`src/rtl/mult_pkg.sv`:
```
//==============================================================================
// Module      : mult_pkg
// Description : Shared definitions for the sequential signed/unsigned
//               multiplier: state encoding and a state-decode helper.
// Revision    : 1.0 - initial release
//==============================================================================
`default_nettype none

package mult_pkg;

    localparam int c_STATE_W = 3;

    // Explicit-width state encoding kept as plain constants so older blocks
    // that compare against raw codes still line up.
    typedef logic [c_STATE_W-1:0] mult_state_t;

    localparam mult_state_t c_IDLE  = 3'd0;
    localparam mult_state_t c_ADD   = 3'd1;
    localparam mult_state_t c_SUB   = 3'd2;
    localparam mult_state_t c_SHIFT = 3'd3;
    localparam mult_state_t c_DONE  = 3'd4;

    // True for the states in which a multiply is in progress.
    function automatic logic state_is_busy(input mult_state_t i_st);
        return (i_st == c_ADD) || (i_st == c_SUB) || (i_st == c_SHIFT);
    endfunction

endpackage

`default_nettype wire

```
`src/rtl/mult_addsub.sv`:
```
//==============================================================================
// Module      : mult_addsub
// Description : (WIDTH+1)-bit adder/subtractor for the partial-product step.
//               Both operands are extended to WIDTH+1 bits, by sign or zero
//               depending on i_sext; subtraction is a + ~b + 1.
// Ports       : i_a    - accumulator operand (WIDTH)
//               i_b    - multiplicand operand (WIDTH)
//               i_sub  - 1: subtract i_b, 0: add i_b
//               i_sext - 1: sign-extend operands, 0: zero-extend
//               o_sum  - WIDTH+1 bit result; MSB becomes the X bit
// Revision    : 1.0 - initial release
//==============================================================================
`default_nettype none

module mult_addsub #(
    parameter int WIDTH = 8
) (
    input  logic [WIDTH-1:0] i_a,
    input  logic [WIDTH-1:0] i_b,
    input  logic             i_sub,
    input  logic             i_sext,
    output logic [WIDTH:0]   o_sum
);

    logic [WIDTH:0] w_a_ext;
    logic [WIDTH:0] w_b_ext;
    logic [WIDTH:0] w_b_op;

    assign w_a_ext = {i_sext & i_a[WIDTH-1], i_a};
    assign w_b_ext = {i_sext & i_b[WIDTH-1], i_b};
    assign w_b_op  = i_sub ? ~w_b_ext : w_b_ext;
    assign o_sum   = w_a_ext + w_b_op + {{WIDTH{1'b0}}, i_sub};

endmodule

`default_nettype wire

```
`src/rtl/seq_mult_n.sv`:
```
//==============================================================================
// Module      : seq_mult_n
// Description : Sequential add/shift multiplier, two's-complement by default.
//               The multiplier is loaded into B with Load_B, then Start runs
//               one ADD per set multiplier bit (SUB for the sign bit) and one
//               SHIFT per bit. The 2*WIDTH-bit product ends up in A:B.
//               Latency from Start to Done is WIDTH + popcount(multiplier).
// Options     : MULT_UNSIGNED_MODE_EN - adds the Unsigned_Mode input; when it
//               is 1 at Start, the multiply is unsigned (zero-extend, no SUB,
//               X is the carry-out, logical shift).
// Ports       : Clk, Reset (synchronous, active-high)
//               Start  - level request, sampled in IDLE
//               Load_B - load S into B, clear A and X (IDLE only)
//               S      - multiplicand / multiplier source
//               A, B   - product upper / lower halves
//               X      - extension bit of A
//               Busy   - high in ADD, SUB, SHIFT
//               Done   - high in DONE
// Revision    : 1.0 - initial release
//==============================================================================
`default_nettype none

module seq_mult_n
    import mult_pkg::*;
#(
    parameter int WIDTH = 8
) (
    input  logic             Clk,
    input  logic             Reset,
    input  logic             Start,
    input  logic             Load_B,
    input  logic [WIDTH-1:0] S,
`ifdef MULT_UNSIGNED_MODE_EN
    input  logic             Unsigned_Mode,
`endif
    output logic [WIDTH-1:0] A,
    output logic [WIDTH-1:0] B,
    output logic             X,
    output logic             Busy,
    output logic             Done
);

    localparam int c_CNT_W = $clog2(WIDTH) + 1;
    localparam logic [c_CNT_W-1:0] c_CNT_LAST = c_CNT_W'(WIDTH);
    localparam logic [c_CNT_W-1:0] c_CNT_SIGN = c_CNT_W'(WIDTH - 1);

    mult_state_t        r_state;
    logic [WIDTH-1:0]   r_a;
    logic [WIDTH-1:0]   r_b;
    logic               r_x;
    logic [c_CNT_W-1:0] r_cnt;
    logic               r_uns;

    logic [WIDTH:0]     w_sum;
    logic [c_CNT_W-1:0] w_cnt_inc;
    logic               w_uns_in;

`ifdef MULT_UNSIGNED_MODE_EN
    assign w_uns_in = Unsigned_Mode;
`else
    assign w_uns_in = 1'b0;
`endif

    assign w_cnt_inc = r_cnt + 1'b1;

    mult_addsub #(
        .WIDTH (WIDTH)
    ) u_addsub (
        .i_a    (r_a),
        .i_b    (S),
        .i_sub  (r_state == c_SUB),
        .i_sext (~r_uns),
        .o_sum  (w_sum)
    );

    always_ff @(posedge Clk) begin
        if (Reset) begin
            r_state <= c_IDLE;
            r_a     <= '0;
            r_b     <= '0;
            r_x     <= 1'b0;
            r_cnt   <= '0;
            r_uns   <= 1'b0;
        end else begin
            case (r_state)
                c_IDLE: begin
                    if (Load_B) begin
                        r_b <= S;
                        r_a <= '0;
                        r_x <= 1'b0;
                    end else if (Start) begin
                        r_a     <= '0;
                        r_x     <= 1'b0;
                        r_cnt   <= '0;
                        r_uns   <= w_uns_in;
                        r_state <= r_b[0] ? c_ADD : c_SHIFT;
                    end
                end

                c_ADD, c_SUB: begin
                    {r_x, r_a} <= w_sum;
                    r_state    <= c_SHIFT;
                end

                c_SHIFT: begin
                    // X feeds A's MSB in both modes; only the unsigned
                    // (logical) shift clears X afterwards.
                    r_a   <= {r_x, r_a[WIDTH-1:1]};
                    r_b   <= {r_a[0], r_b[WIDTH-1:1]};
                    r_x   <= r_uns ? 1'b0 : r_x;
                    r_cnt <= w_cnt_inc;
                    // r_b[1] is the post-shift B[0]. The last multiplier bit
                    // carries negative weight in two's complement, hence SUB.
                    if (w_cnt_inc == c_CNT_LAST) begin
                        r_state <= c_DONE;
                    end else if (r_b[1]) begin
                        r_state <= ((w_cnt_inc == c_CNT_SIGN) && !r_uns) ? c_SUB : c_ADD;
                    end else begin
                        r_state <= c_SHIFT;
                    end
                end

                c_DONE: begin
                    // Start held high parks here so a level request cannot
                    // trigger a second multiply.
                    if (!Start) begin
                        r_state <= c_IDLE;
                    end
                end

                default: begin
                    r_state <= c_IDLE;
                end
            endcase
        end
    end

    assign A    = r_a;
    assign B    = r_b;
    assign X    = r_x;
    assign Busy = state_is_busy(r_state);
    assign Done = (r_state == c_DONE);

endmodule

`default_nettype wire

```
`config.mk`:
```
export PLATFORM = asap7
export DESIGN_NAME = seq_mult_n
export DESIGN_NICKNAME = d
export VERILOG_FILES = /design/src/rtl/mult_pkg.sv /design/src/rtl/mult_addsub.sv /design/src/rtl/seq_mult_n.sv
export SDC_FILE = /design/constraint.sdc
export NUM_CORES = 1
export LEC_CHECK = 0
export BUFFER_PORTS_ARGS = -buffer_cell BUFx2_ASAP7_75t_R
export CORE_MARGIN = 1.2
export CORE_UTILIZATION = 60
export CORNER = WC
export CTS_CLUSTER_DIAMETER = 40
export DETAILED_ROUTE_END_ITERATION = 6
export PLACE_DENSITY_LB_ADDON = 0.12
export SETUP_SLACK_MARGIN = 20.0
export SLEW_MARGIN = 20
export SYNTH_ARGS = -nofsm -noshare
export SYNTH_HDL_FRONTEND = slang
export SYNTH_HIERARCHICAL = 1
export SYNTH_MINIMUM_KEEP_SIZE = 0
export SYNTH_SLANG_ARGS = --single-unit
```
`constraint.sdc`:
```
# times in ps, capacitances in fF
create_clock -name Clk -period 1320 [get_ports Clk]
set_clock_uncertainty 15 [all_clocks]
set_input_delay 264 -clock Clk [delete_from_list [all_inputs] [get_ports Clk]]
set_output_delay 264 -clock Clk [all_outputs]
set_load 0.5 [all_outputs]
```
-- After elaboration in Yosys (flattened, before gate mapping)
Index checks and enable logic that the tools add are counted.
- $add $sub $neg: 3
- equality and inequality tests: 11
- muxes and demuxes: 20
- bitwise operators: 2
- reduce and logical (&&, ||, !) cells: 11
- operators with widths (operator ; number):
    2-to-1 mux 8 bit ; 3
    case mux 8 bit (3 select lines) ; 1
    case mux 8 bit (2 select lines) ; 1
    2-to-1 mux 3 bit ; 4
    case mux 3 bit (4 select lines) ; 1
    adder 9 x 1 -> 9 bit ; 1
    adder 9 bit ; 1
    2-to-1 mux 9 bit ; 1
    NOT 9 bit ; 1
    AND reduction 3 bit ; 3
    2-to-1 mux 4 bit ; 2
    != test 2 bit, second input constant ; 4
    case mux 4 bit (2 select lines) ; 1
    == test 3 x 2 -> 1 bit, second input constant ; 2
    2-to-1 mux 2 bit ; 3
    adder 4 x 1 -> 4 bit, second input constant ; 1
    == test 4 x 3 -> 1 bit, second input constant ; 1
    == test 4 bit, second input constant ; 1
    AND reduction 2 bit ; 2
    == test 3 x 1 -> 1 bit, second input constant ; 1
    == test 3 bit, second input constant ; 1
    zero test 3 bit ; 1
    != test 3 bit, second input constant ; 1
    nonzero test 3 bit ; 1
    6 further kinds ; 8
- flip-flop bits (word level): 24
- bits of input ports: 12
- output and inout bits: 19
- word-level logic and storage cells: 52

-- Depth between registers and ports, before layout
Gate-level depths: netlist (run 1).
- word-level depth: 6
- gate-level depth with buffers: 19
- gate-level depth less buffers: 16

-- Cells and area by module
The synthesis (run 1) kept the hierarchy.
- by module, submodules not included (module ; instances ; cells each ; area each (µm²) ; seq. area each (µm²)):
    seq_mult_n ; 1 ; 184 ; 22.322 ; 6.998
    mult_addsub ; 1 ; 94 ; 10.483 ; 0.000

-- Worst setup path after synthesis (run 1)
Ideal clock, no wire load.
- kind: register to register
- start point: register r_state[1]
- end point: register r_a[7], in the netlist A[7]
- setup time: 28.3 ps
- arrival time: 820.5 ps
- required time: 1276.7 ps
- path slack: 456.2 ps
- cell stages (with the launch flop): 20
- path buffers: 4
- clock period less this slack: 863.8 ps
- path through: DFFHQNx1 > BUFx6f > BUFx2 > INVx1 > AND3x1 > BUFx6f > BUFx2 > XOR2x2 > FAx1 > INVx1 > FAx1 > AND2x2 > MAJx2 > AOI211x1 > AO21x1 > XNOR2x2 > AND3x1 > AO21x1 > AO21x1 > OA21x2
- longest elaborated chain between the ends: 5
- elaborated cells between the ends (all ways): 12
- those cells by class: add/sub: 2; eq/ne: 4; mux: 2; reduce/logical: 4
- ends and longest elaborated chain (element ; line ; source):
    from (decl) ; seq_mult_n.sv:47 ; mult_state_t r_state;
    from (signal assigned) ; seq_mult_n.sv:78 ; r_state <= c_IDLE;
    from (signal assigned) ; seq_mult_n.sv:96 ; r_state <= r_b[0] ? c_ADD : c_SHIFT;
    from (signal assigned) ; seq_mult_n.sv:102 ; r_state <= c_SHIFT;
    == test 3 x 2 -> 1 bit (*) ; seq_mult_n.sv:71 ; .i_sub (r_state == c_SUB),
    2-to-1 mux 9 bit ; mult_addsub.sv:31 ; assign w_b_op = i_sub ? ~w_b_ext : w_b_ext;
    adder 9 bit ; mult_addsub.sv:32 ; assign o_sum = w_a_ext + w_b_op + {{WIDTH{1'b0}}, i_sub};
    adder 9 x 1 -> 9 bit (*) ; mult_addsub.sv:32 ;
    named net w_sum[7] ; seq_mult_n.sv:54 ; logic [WIDTH:0] w_sum;
    case mux 8 bit (3 select lines) (*) ; seq_mult_n.sv:85 ; case (r_state)
    to (signal assigned) ; seq_mult_n.sv:101 ; {r_x, r_a} <= w_sum;
    to (signal assigned) ; seq_mult_n.sv:108 ; r_a <= {r_x, r_a[WIDTH-1:1]};
    to (decl) ; seq_mult_n.sv:48 ; logic [WIDTH-1:0] r_a;
The timed path passes the listed nets; every way through them passes the cells marked *.
A chain may end at the register's enable or synchronous reset.

-- Worst setup path in the final report (run 1)
Same ends and word-level chain as after synthesis.

==> key figures, run 1 <==
Die
  • Initial core utilization: 63.63%
  • Full die area: 95.92 um2
  • Chip Height: 9.794 um
  • Die Span X: 9.794 um
  • Row cnt: 26
  • I/O pins: 31
  • Core area: 51.55 um2

Clock tree
  • CTS root buf: BUFx2
  • CTS Buffer Depth: 2
  • CTS Buf Count: 3
  • Hold Buf Count CTS: 0
  • Num Clock Sinks: 24
  • H-tree depth: 1
  • Post_cts resized: 0
  • Post-CTS setup buffers: 0
  • Clk Latency, worst-skew pair: 75 ps
  • CTS tree: done
  • Clk slew on worst S/H paths: 67 ps

STA
  • RSZ-0062 raised after global routing: no
  • Relative slew slack: 27.10%
  • Worst-Margin Slew: 233.3 ps
  • Final hold slack: 77.53 ps
  • Crit share post-route: 69.05%
  • Final Critical Period: 911.5 ps
  • Fin. Hold Viols: 0
  • Slew Limit Fails: 0
  • Post-Route Setup TNS: 0 ps
  • Fmax: 1097 MHz
  • Final setup violation count: 0

Layout
  • Layout net count: 314
  • Filler Cell Count: 280
  • N_diodes: 0
  • Area growth, synth to finish: 8.311%
  • Share of layout cells above drive strength 1: 37.79%

Power and ir drop
  • Design Power: 69.34 uW
  • Peak supply drop: 547.5 uV
  • Leak pwr: 0.4029 uW
  • PwrDens: 1951 mW/mm2

Logic synthesis
  • Synth warn: 33
  • Synth area leader: DFFHQNx1
  • Post-Syn Area: 32.81 um2
  • Most frequent cell after synthesis: INVx1
  • FF+latch count, synth: 24
  • Avg Cell Area, Syn: 0.1180 um2
  • Cells after Synth: 278
  • Top FF cell, synth: DFFHQNx1
  • Most frequent cells after synthesis: 38 x INVx1, 26 x AO21x1, 25 x OA21x2
  • Ranking of synthesized cells by area: DFFHQNx1 21%, OA21x2 7.8%, XNOR2x2 7.3%
  • Register area share after synthesis: 21.33%
  • Syn_nets: 292
  • Async set-reset flop share out of synthesis: 0%
  • Yosys cell types: 36
  • Yosys top cell area share: 21.33%

Routing
  • Post-DR vias/cell: 7.011
  • Post-detailed-route count of antenna-violating nets: 0
  • M4 wire length: 44 um
  • DR iter-0 viols: 49
  • DRC Markers: 0
  • Via count: 2461
  • WL/cell: 1.655 um
  • M2 WL: 248 um
  • WL final: 581 um
  • Routed M3 length: 272 um
  • DR pass1 iterations: 4

Min path
  • Hold Crit Class: flop to flop
  • Hold Path Origin: B[0]

Critical path
  • Crit. End Element: flop
  • Worst r2r src: r_state[1]
  • WP data required: 1367 ps
  • CP startpoint: r_state[1]
  • Critical path peak fanout: 16
  • Crit path kind: flop to flop
  • CP Launch Type: flop
  • Worst EP arrival: 959 ps

Placed design
  • Final HPWL from detailed placement: 445.8 um
  • Port Buf Inserts: 30
  • Routability cong.: 0.5354

Outcome
  • Status: completed

GRT
  • Grt total ovfl: 0
  • Pin count of the biggest net entering global routing: 32
  • Number of global-route vias before repair: 2227
  • First-pass GRT wire length: 968 um
  • GRT Total Usage: 7.434%

Flow run
  • Number of max-cap violations: 0
## final timing paths
check / end / slack [ps] / depth (start not counted)
worst min register to register: B[0] / 78 / 1
worst max-delay path: A[7] / 409 / 16
worst max register to register: A[7] / 409 / 16
worst min-delay path: B[0] / 78 / 1
## stage by stage
step           instance area [um2]  setup WS (ps)  utilization (%)  cells
2_1_floorplan                32.81          456.2                -    278
3_3_place_gp                 34.96          355.2            67.82    345
3_5_place_dp                 34.96          340.1            67.82    345
4_1_cts                      35.30          338.3            68.47    349
5_1_grt                      35.53          369.9            68.92    351
6_report                     35.53          408.5            68.92    351
## where the power goes
part | leakage (uW) | internal [uW] | total [uW] | switching (uW)
clock | 0.00471 | 2.91 | 8.12 | 5.21
combinational | 0.333 | 21.7 | 39.0 | 16.9
sequential | 0.0652 | 20.1 | 22.2 | 2.00
## kinds of logic (layout without fill, tap and decap cells)
group,after synthesis,in the layout,share of synthesized area (%)
xor gates and xnor gates,22,22,10.84
buffers and inverters,56,77,10.40
other,1,1,0.1333
adders and majority gates,5,5,2.444
AOI/OAI and AO/OA,95,95,33.56
and+or+nand+nor,75,75,21.29
DFF,24,24,21.33
## sequential cells by signal, summed over array words and instances, names as in the netlist
signal and cells:
A 8, B 8, r_cnt 4, r_state 3, X 1
## worst max-delay path, stage by stage (launching register included)
cell,delay [ps]
DFFHQNx1,167
INVx1,91
AND3x1,90
BUFx6f,49
XOR2x2,47
FAx1,35
INVx1,35
FAx1,61
AND2x2,50
MAJx2,37
AOI211x1,16
AO21x1,39
XNOR2x2,46
AND3x1,36
AO21x1,25
AO21x1,28
OA21x2,30
## per-layer routing
layer	track usage [%]	vias up	part of all wire [%]
M1	-	1007	-
M2	17.54	1322	43
M3	14.31	115	47
M4	2.290	17	7.6
M5	1.857	0	2.8
M6	0	0	0
M7	0	-	0
## layout make-up
| class | count | area (um2) | area share [%] |
|---|---|---|---|
| Multi-Input combinational cell | 197 | 22.35 | 62.91 |
| Sequential cell | 24 | 6.998 | 19.70 |
| Timing Repair Buffer | 34 | 2.566 | 7.222 |
| Inverter | 39 | 1.720 | 4.842 |
| Tap cell | 52 | 1.516 | 4.268 |
| Clock buffer | 4 | 0.3353 | 0.9438 |
| Tie cell | 1 | 0.04374 | 0.1231 |
## layout by cell type (no fill, tap or decap), drive strengths merged, types with 5 or more instances in the layout
| cell | count |
|---|---|
| NAND2 | 15 |
| OA211 | 9 |
| AND4 | 8 |
| DFFHQN | 24 |
| OR3 | 10 |
| XNOR2 | 17 |
| XOR2 | 5 |
| AOI21 | 12 |
| BUF | 38 |
| NOR2 | 5 |
| AO21 | 26 |
| AND3 | 18 |
| AOI221 | 7 |
| OA21 | 25 |
| AO221 | 5 |
| AND2 | 9 |
| INV | 39 |
Note: power is estimated with default switching activity, not from simulation.
==> inputs of run 2 (changes only) <==
--- a/config.mk
+++ b/config.mk
@@ -5,9 +5,10 @@
 export SDC_FILE = /design/constraint.sdc
 export NUM_CORES = 1
 export LEC_CHECK = 0
+export ABC_AREA = 1
 export BUFFER_PORTS_ARGS = -buffer_cell BUFx2_ASAP7_75t_R
 export CORE_MARGIN = 1.2
-export CORE_UTILIZATION = 60
+export CORE_UTILIZATION = 59
 export CORNER = WC
 export CTS_CLUSTER_DIAMETER = 40
 export DETAILED_ROUTE_END_ITERATION = 6
==> constraint.sdc (replaced) <==
# times in ps, capacitances in fF
create_clock -name Clk -period 920 [get_ports Clk]
set_clock_uncertainty 15 [all_clocks]
set_input_delay 184 -clock Clk [delete_from_list [all_inputs] [get_ports Clk]]
set_output_delay 184 -clock Clk [all_outputs]
set_load 0.5 [all_outputs]
==> run 2 against run 1 <==
Against the previous run:
- clock power rose by 38%
- area after synthesis decreased by 1.3%
- die area rose by 0.29%
- sequential cell count is the same
- critical path depth decreased by 2
- count of clock-buffer cells in the layout fell by 1
- first-iteration DRC count down 76%
- final cell count down 0.28%
- largest power group unchanged
==> key figures, run 2 <==
Outcome
  • Status: completed (unchanged)

Logic synthesis
  • FF+latch count, synth: 24 (unchanged)
  • Top FF cell, synth: DFFHQNx1 (unchanged)
  • Ranking of synthesized cells by area: DFFHQNx1 22%, OAI21x1 14%, AOI21x1 9.7% (was DFFHQNx1 21%, OA21x2 7.8%, XNOR2x2 7.3%)
  • Yosys cell types: 26 (was 36)
  • Cells after Synth: 273 (was 278)
  • Synth area leader: DFFHQNx1 (unchanged)
  • Syn_nets: 287 (was 292)
  • Post-Syn Area: 32.38 um2 (was 32.81 um2)
  • Most frequent cell after synthesis: INVx1 (unchanged)
  • Most frequent cells after synthesis: 47 x INVx1, 38 x OAI21x1, 27 x AOI21x1 (was 38 x INVx1, 26 x AO21x1, 25 x OA21x2)
  • Register area share after synthesis: 21.61% (was 21.33%)
  • Yosys top cell area share: 21.61% (was 21.33%)
  • Async set-reset flop share out of synthesis: 0% (unchanged)
  • Avg Cell Area, Syn: 0.1186 um2 (was 0.1180 um2)
  • Synth warn: 33 (unchanged)

STA
  • Post-Route Setup TNS: 0 ps (unchanged)
  • RSZ-0062 raised after global routing: no (unchanged)
  • Final Critical Period: 675.6 ps (was 911.5 ps)
  • Fmax: 1480 MHz (was 1097 MHz)
  • Fin. Hold Viols: 0 (unchanged)
  • Relative slew slack: 27.54% (was 27.10%)
  • Crit share post-route: 73.44% (was 69.05%)
  • Final setup violation count: 0 (unchanged)
  • Slew Limit Fails: 0 (unchanged)
  • Fin worst setup slack: 244.4 ps (was 408.5 ps)
  • Worst-Margin Slew: 231.9 ps (was 233.3 ps)

Die
  • I/O pins: 31 (unchanged)
  • Core area: 51.55 um2 (unchanged)
  • Full die area: 96.20 um2 (was 95.92 um2)
  • Chip Height: 9.808 um (was 9.794 um)
  • Initial core utilization: 62.81% (was 63.63%)
  • Row cnt: 26 (unchanged)
  • Die Span X: 9.808 um (was 9.794 um)

Critical path
  • CP Cell Sequence: INVx1 > AND3x1 > XOR2x2 > FAx1 > INVx1 > OR2x2 > OAI21x1 > OAI21x1 > NAND3x1 > AOI21x1 > NOR2x2 > AND2x2 > OAI21x1 > NOR2x1 (was INVx1 > AND3x1 > BUFx6f > XOR2x2 > FAx1 > INVx1 > FAx1 > AND2x2 > MAJx2 > AOI211x1 > AO21x1 > XNOR2x2 > AND3x1 > AO21x1 > AO21x1 > OA21x2)
  • R2R Setup Slk: 244 ps (was 409 ps)
  • Reg2Reg Depth: 14 (was 16)
  • CP max-delay cell: DFFHQNx1 (unchanged)
  • Crit path kind: flop to flop (unchanged)
  • Top Family by Delay on Critical Path: simple AND/OR/NAND/NOR gates (unchanged)
  • Crit. End Element: flop (unchanged)
  • CP most frequent cell: OAI21x1 (was AO21x1)
  • WP data required: 967 ps (was 1367 ps)
  • Worst path bufs/invs: 2 (was 3)
  • CP startpoint: r_state[1] (unchanged)
  • CP Launch Type: flop (unchanged)
  • Slowest stage delay, CP: 124 ps (was 167 ps)
  • Reg2reg end: X (was A[7])
  • CP Depth: 14 (was 16)
  • Worst r2r src: r_state[1] (unchanged)
  • Critical path peak fanout: 12 (was 16)
  • CP Capture Point: X (was A[7])
  • Worst EP arrival: 722 ps (was 959 ps)

Clock tree
  • CTS Buffer Depth: 2 (unchanged)
  • Num Clock Sinks: 24 (unchanged)
  • Hold Buf Count CTS: 0 (unchanged)
  • Post_cts resized: 0 (unchanged)
  • Clk slew on worst S/H paths: 72 ps (was 67 ps)
  • CTS root buf: BUFx2 (unchanged)
  • Post-CTS setup buffers: 0 (unchanged)
  • H-tree depth: 1 (unchanged)
  • Clk Latency, worst-skew pair: 78 ps (was 75 ps)
  • CTS Buf Count: 3 (unchanged)
  • CTS tree: done (unchanged)

Routing
  • Routed M3 length: 254 um (was 272 um)
  • Post-DR vias/cell: 6.174 (was 7.011)
  • DR pass1 iterations: 3 (was 4)
  • DR iter-0 viols: 12 (was 49)
  • Via count: 2161 (was 2461)
  • WL/cell: 1.529 um (was 1.655 um)
  • Highest metal used: M5 (unchanged)
  • DRC Markers: 0 (unchanged)
  • M2 WL: 230 um (was 248 um)
  • M4 wire length: 38 um (was 44 um)
  • Post-detailed-route count of antenna-violating nets: 0 (unchanged)
  • WL final: 535 um (was 581 um)

Power and ir drop
  • Seq pwr share: 30.4% (was 32.0%)
  • Peak supply drop: 895.1 uV (was 547.5 uV)
  • Int Pwr: 60.17 uW (was 44.78 uW)
  • Switching Share: 43.59% (was 34.83%)
  • Clk pwr share: 10.4% (was 11.7%)
  • NetSw: 46.79 uW (was 24.15 uW)
  • Leak pwr: 0.3856 uW (was 0.4029 uW)
  • PwrDens: 3034 mW/mm2 (was 1951 mW/mm2)
  • Share of total power in combinational logic: 59.2% (was 56.3%)

Layout
  • Post-route insts no fill: 350 (was 351)
  • N_diodes: 0 (unchanged)
  • Share of layout cells above drive strength 1: 29.87% (was 37.79%)
  • Most common cell after layout, fill and taps aside: INVx1 (unchanged)
  • Layout net count: 313 (was 314)
  • Area growth, synth to finish: 9.276% (was 8.311%)
  • Commonest non-fill, non-tap cells in the layout: 46 x INVx1, 38 x OAI21x1, 34 x BUFx2 (was 38 x INVx1, 35 x BUFx2, 26 x AO21x1)

Placed design
  • Pre-CTS setup slack: 244.2 ps (was 340.1 ps)
  • Routability cong.: 0.5345 (was 0.5354)
  • Port Buf Inserts: 30 (unchanged)
  • Final HPWL from detailed placement: 430.3 um (was 445.8 um)
  • Inst Count DP: 346 (was 345)

GRT
  • Pin count of the biggest net entering global routing: 21 (was 32)
  • First-pass GRT wire length: 902 um (was 968 um)
  • Number of global-route vias before repair: 2010 (was 2227)
  • GRT Total Usage: 7.024% (was 7.434%)
  • Grt total ovfl: 0 (unchanged)

Flow run
  • Number of max-cap violations: 0 (unchanged)

Min path
  • Hold Crit Class: flop to flop (unchanged)
[run 2: how the worst min path moves through the flow]
stage          from  endpoint  slack [ps]  cells past startpoint
5_1_grt        A[1]      A[0]          82                      2
4_1_cts        A[1]      A[0]          82                      2
6_report       A[1]      A[0]          81                      2
2_1_floorplan  A[2]      A[1]          86                      2
3_3_place_gp   A[1]      A[0]          90                      2
3_5_place_dp   A[6]      A[5]          89                      2
[run 2: cell type report]
cell class              instances  area, um2
clock buffers                   3     0.2187
clock inverters                 1    0.07290
fillers                       297      16.17
inverters                      49      2.216
multi-input cells             189      22.06
flip-flops and latches         24      6.998
well taps                      52      1.516
tie cells                       1    0.04374
repair buffers                 31      2.260
[run 2: cells by family (layout without fill, tap and decap cells)]
| kind of cell | count (synthesis) | after routing | synth area share [%] |
|---|---|---|---|
| simple gates | 89 | 89 | 29.85 |
| compound gates | 80 | 80 | 27.92 |
| buf+inv | 59 | 84 | 10.13 |
| flops | 24 | 24 | 21.61 |
| xor+xnor | 18 | 18 | 9.095 |
| fa+ha+maj | 2 | 2 | 1.261 |
| other cells | 1 | 1 | 0.1351 |
[run 2: routing by layer]
layer,global-route usage [%],vias up
M6,0,0
M1,-,893
M5,1.339,0
M2,16.96,1164
M4,2.206,15
M3,13.41,89
M7,0,-
[run 2: power groups by stage]
stage               combinational, uW  sequential [uW]  clock (uW)
finish                           63.6             32.6        11.2
global route                     67.1             32.9        11.9
CTS                              64.0             32.6        11.3
detailed placement               63.8             33.5           0
global placement                 63.4             33.6           0
floorplan                        56.8             33.0           0
[run 2: worst reg2reg max path: cells and delay by family, from the launching register on]
kind	cells	stage delay, ps
AO/OA/AOI/OAI	4	86
AND/OR/NAND/NOR	6	265
buffers and inverters	2	66
adder cells (fa/ha/maj)	1	36
XOR/XNOR	1	71
flip-flops	1	124
[run 2: per-stage QoR]
stage	total power [uW]	util [%]	hold WS, ps	area [um2]
6_report	107.3	68.64	81.49	35.39
5_1_grt	111.9	68.64	82.44	35.39
4_1_cts	107.9	68.64	81.81	35.39
3_5_place_dp	97.34	68.07	88.80	35.09
3_3_place_gp	96.99	68.07	89.82	35.09
2_1_floorplan	89.79	-	86.47	32.38
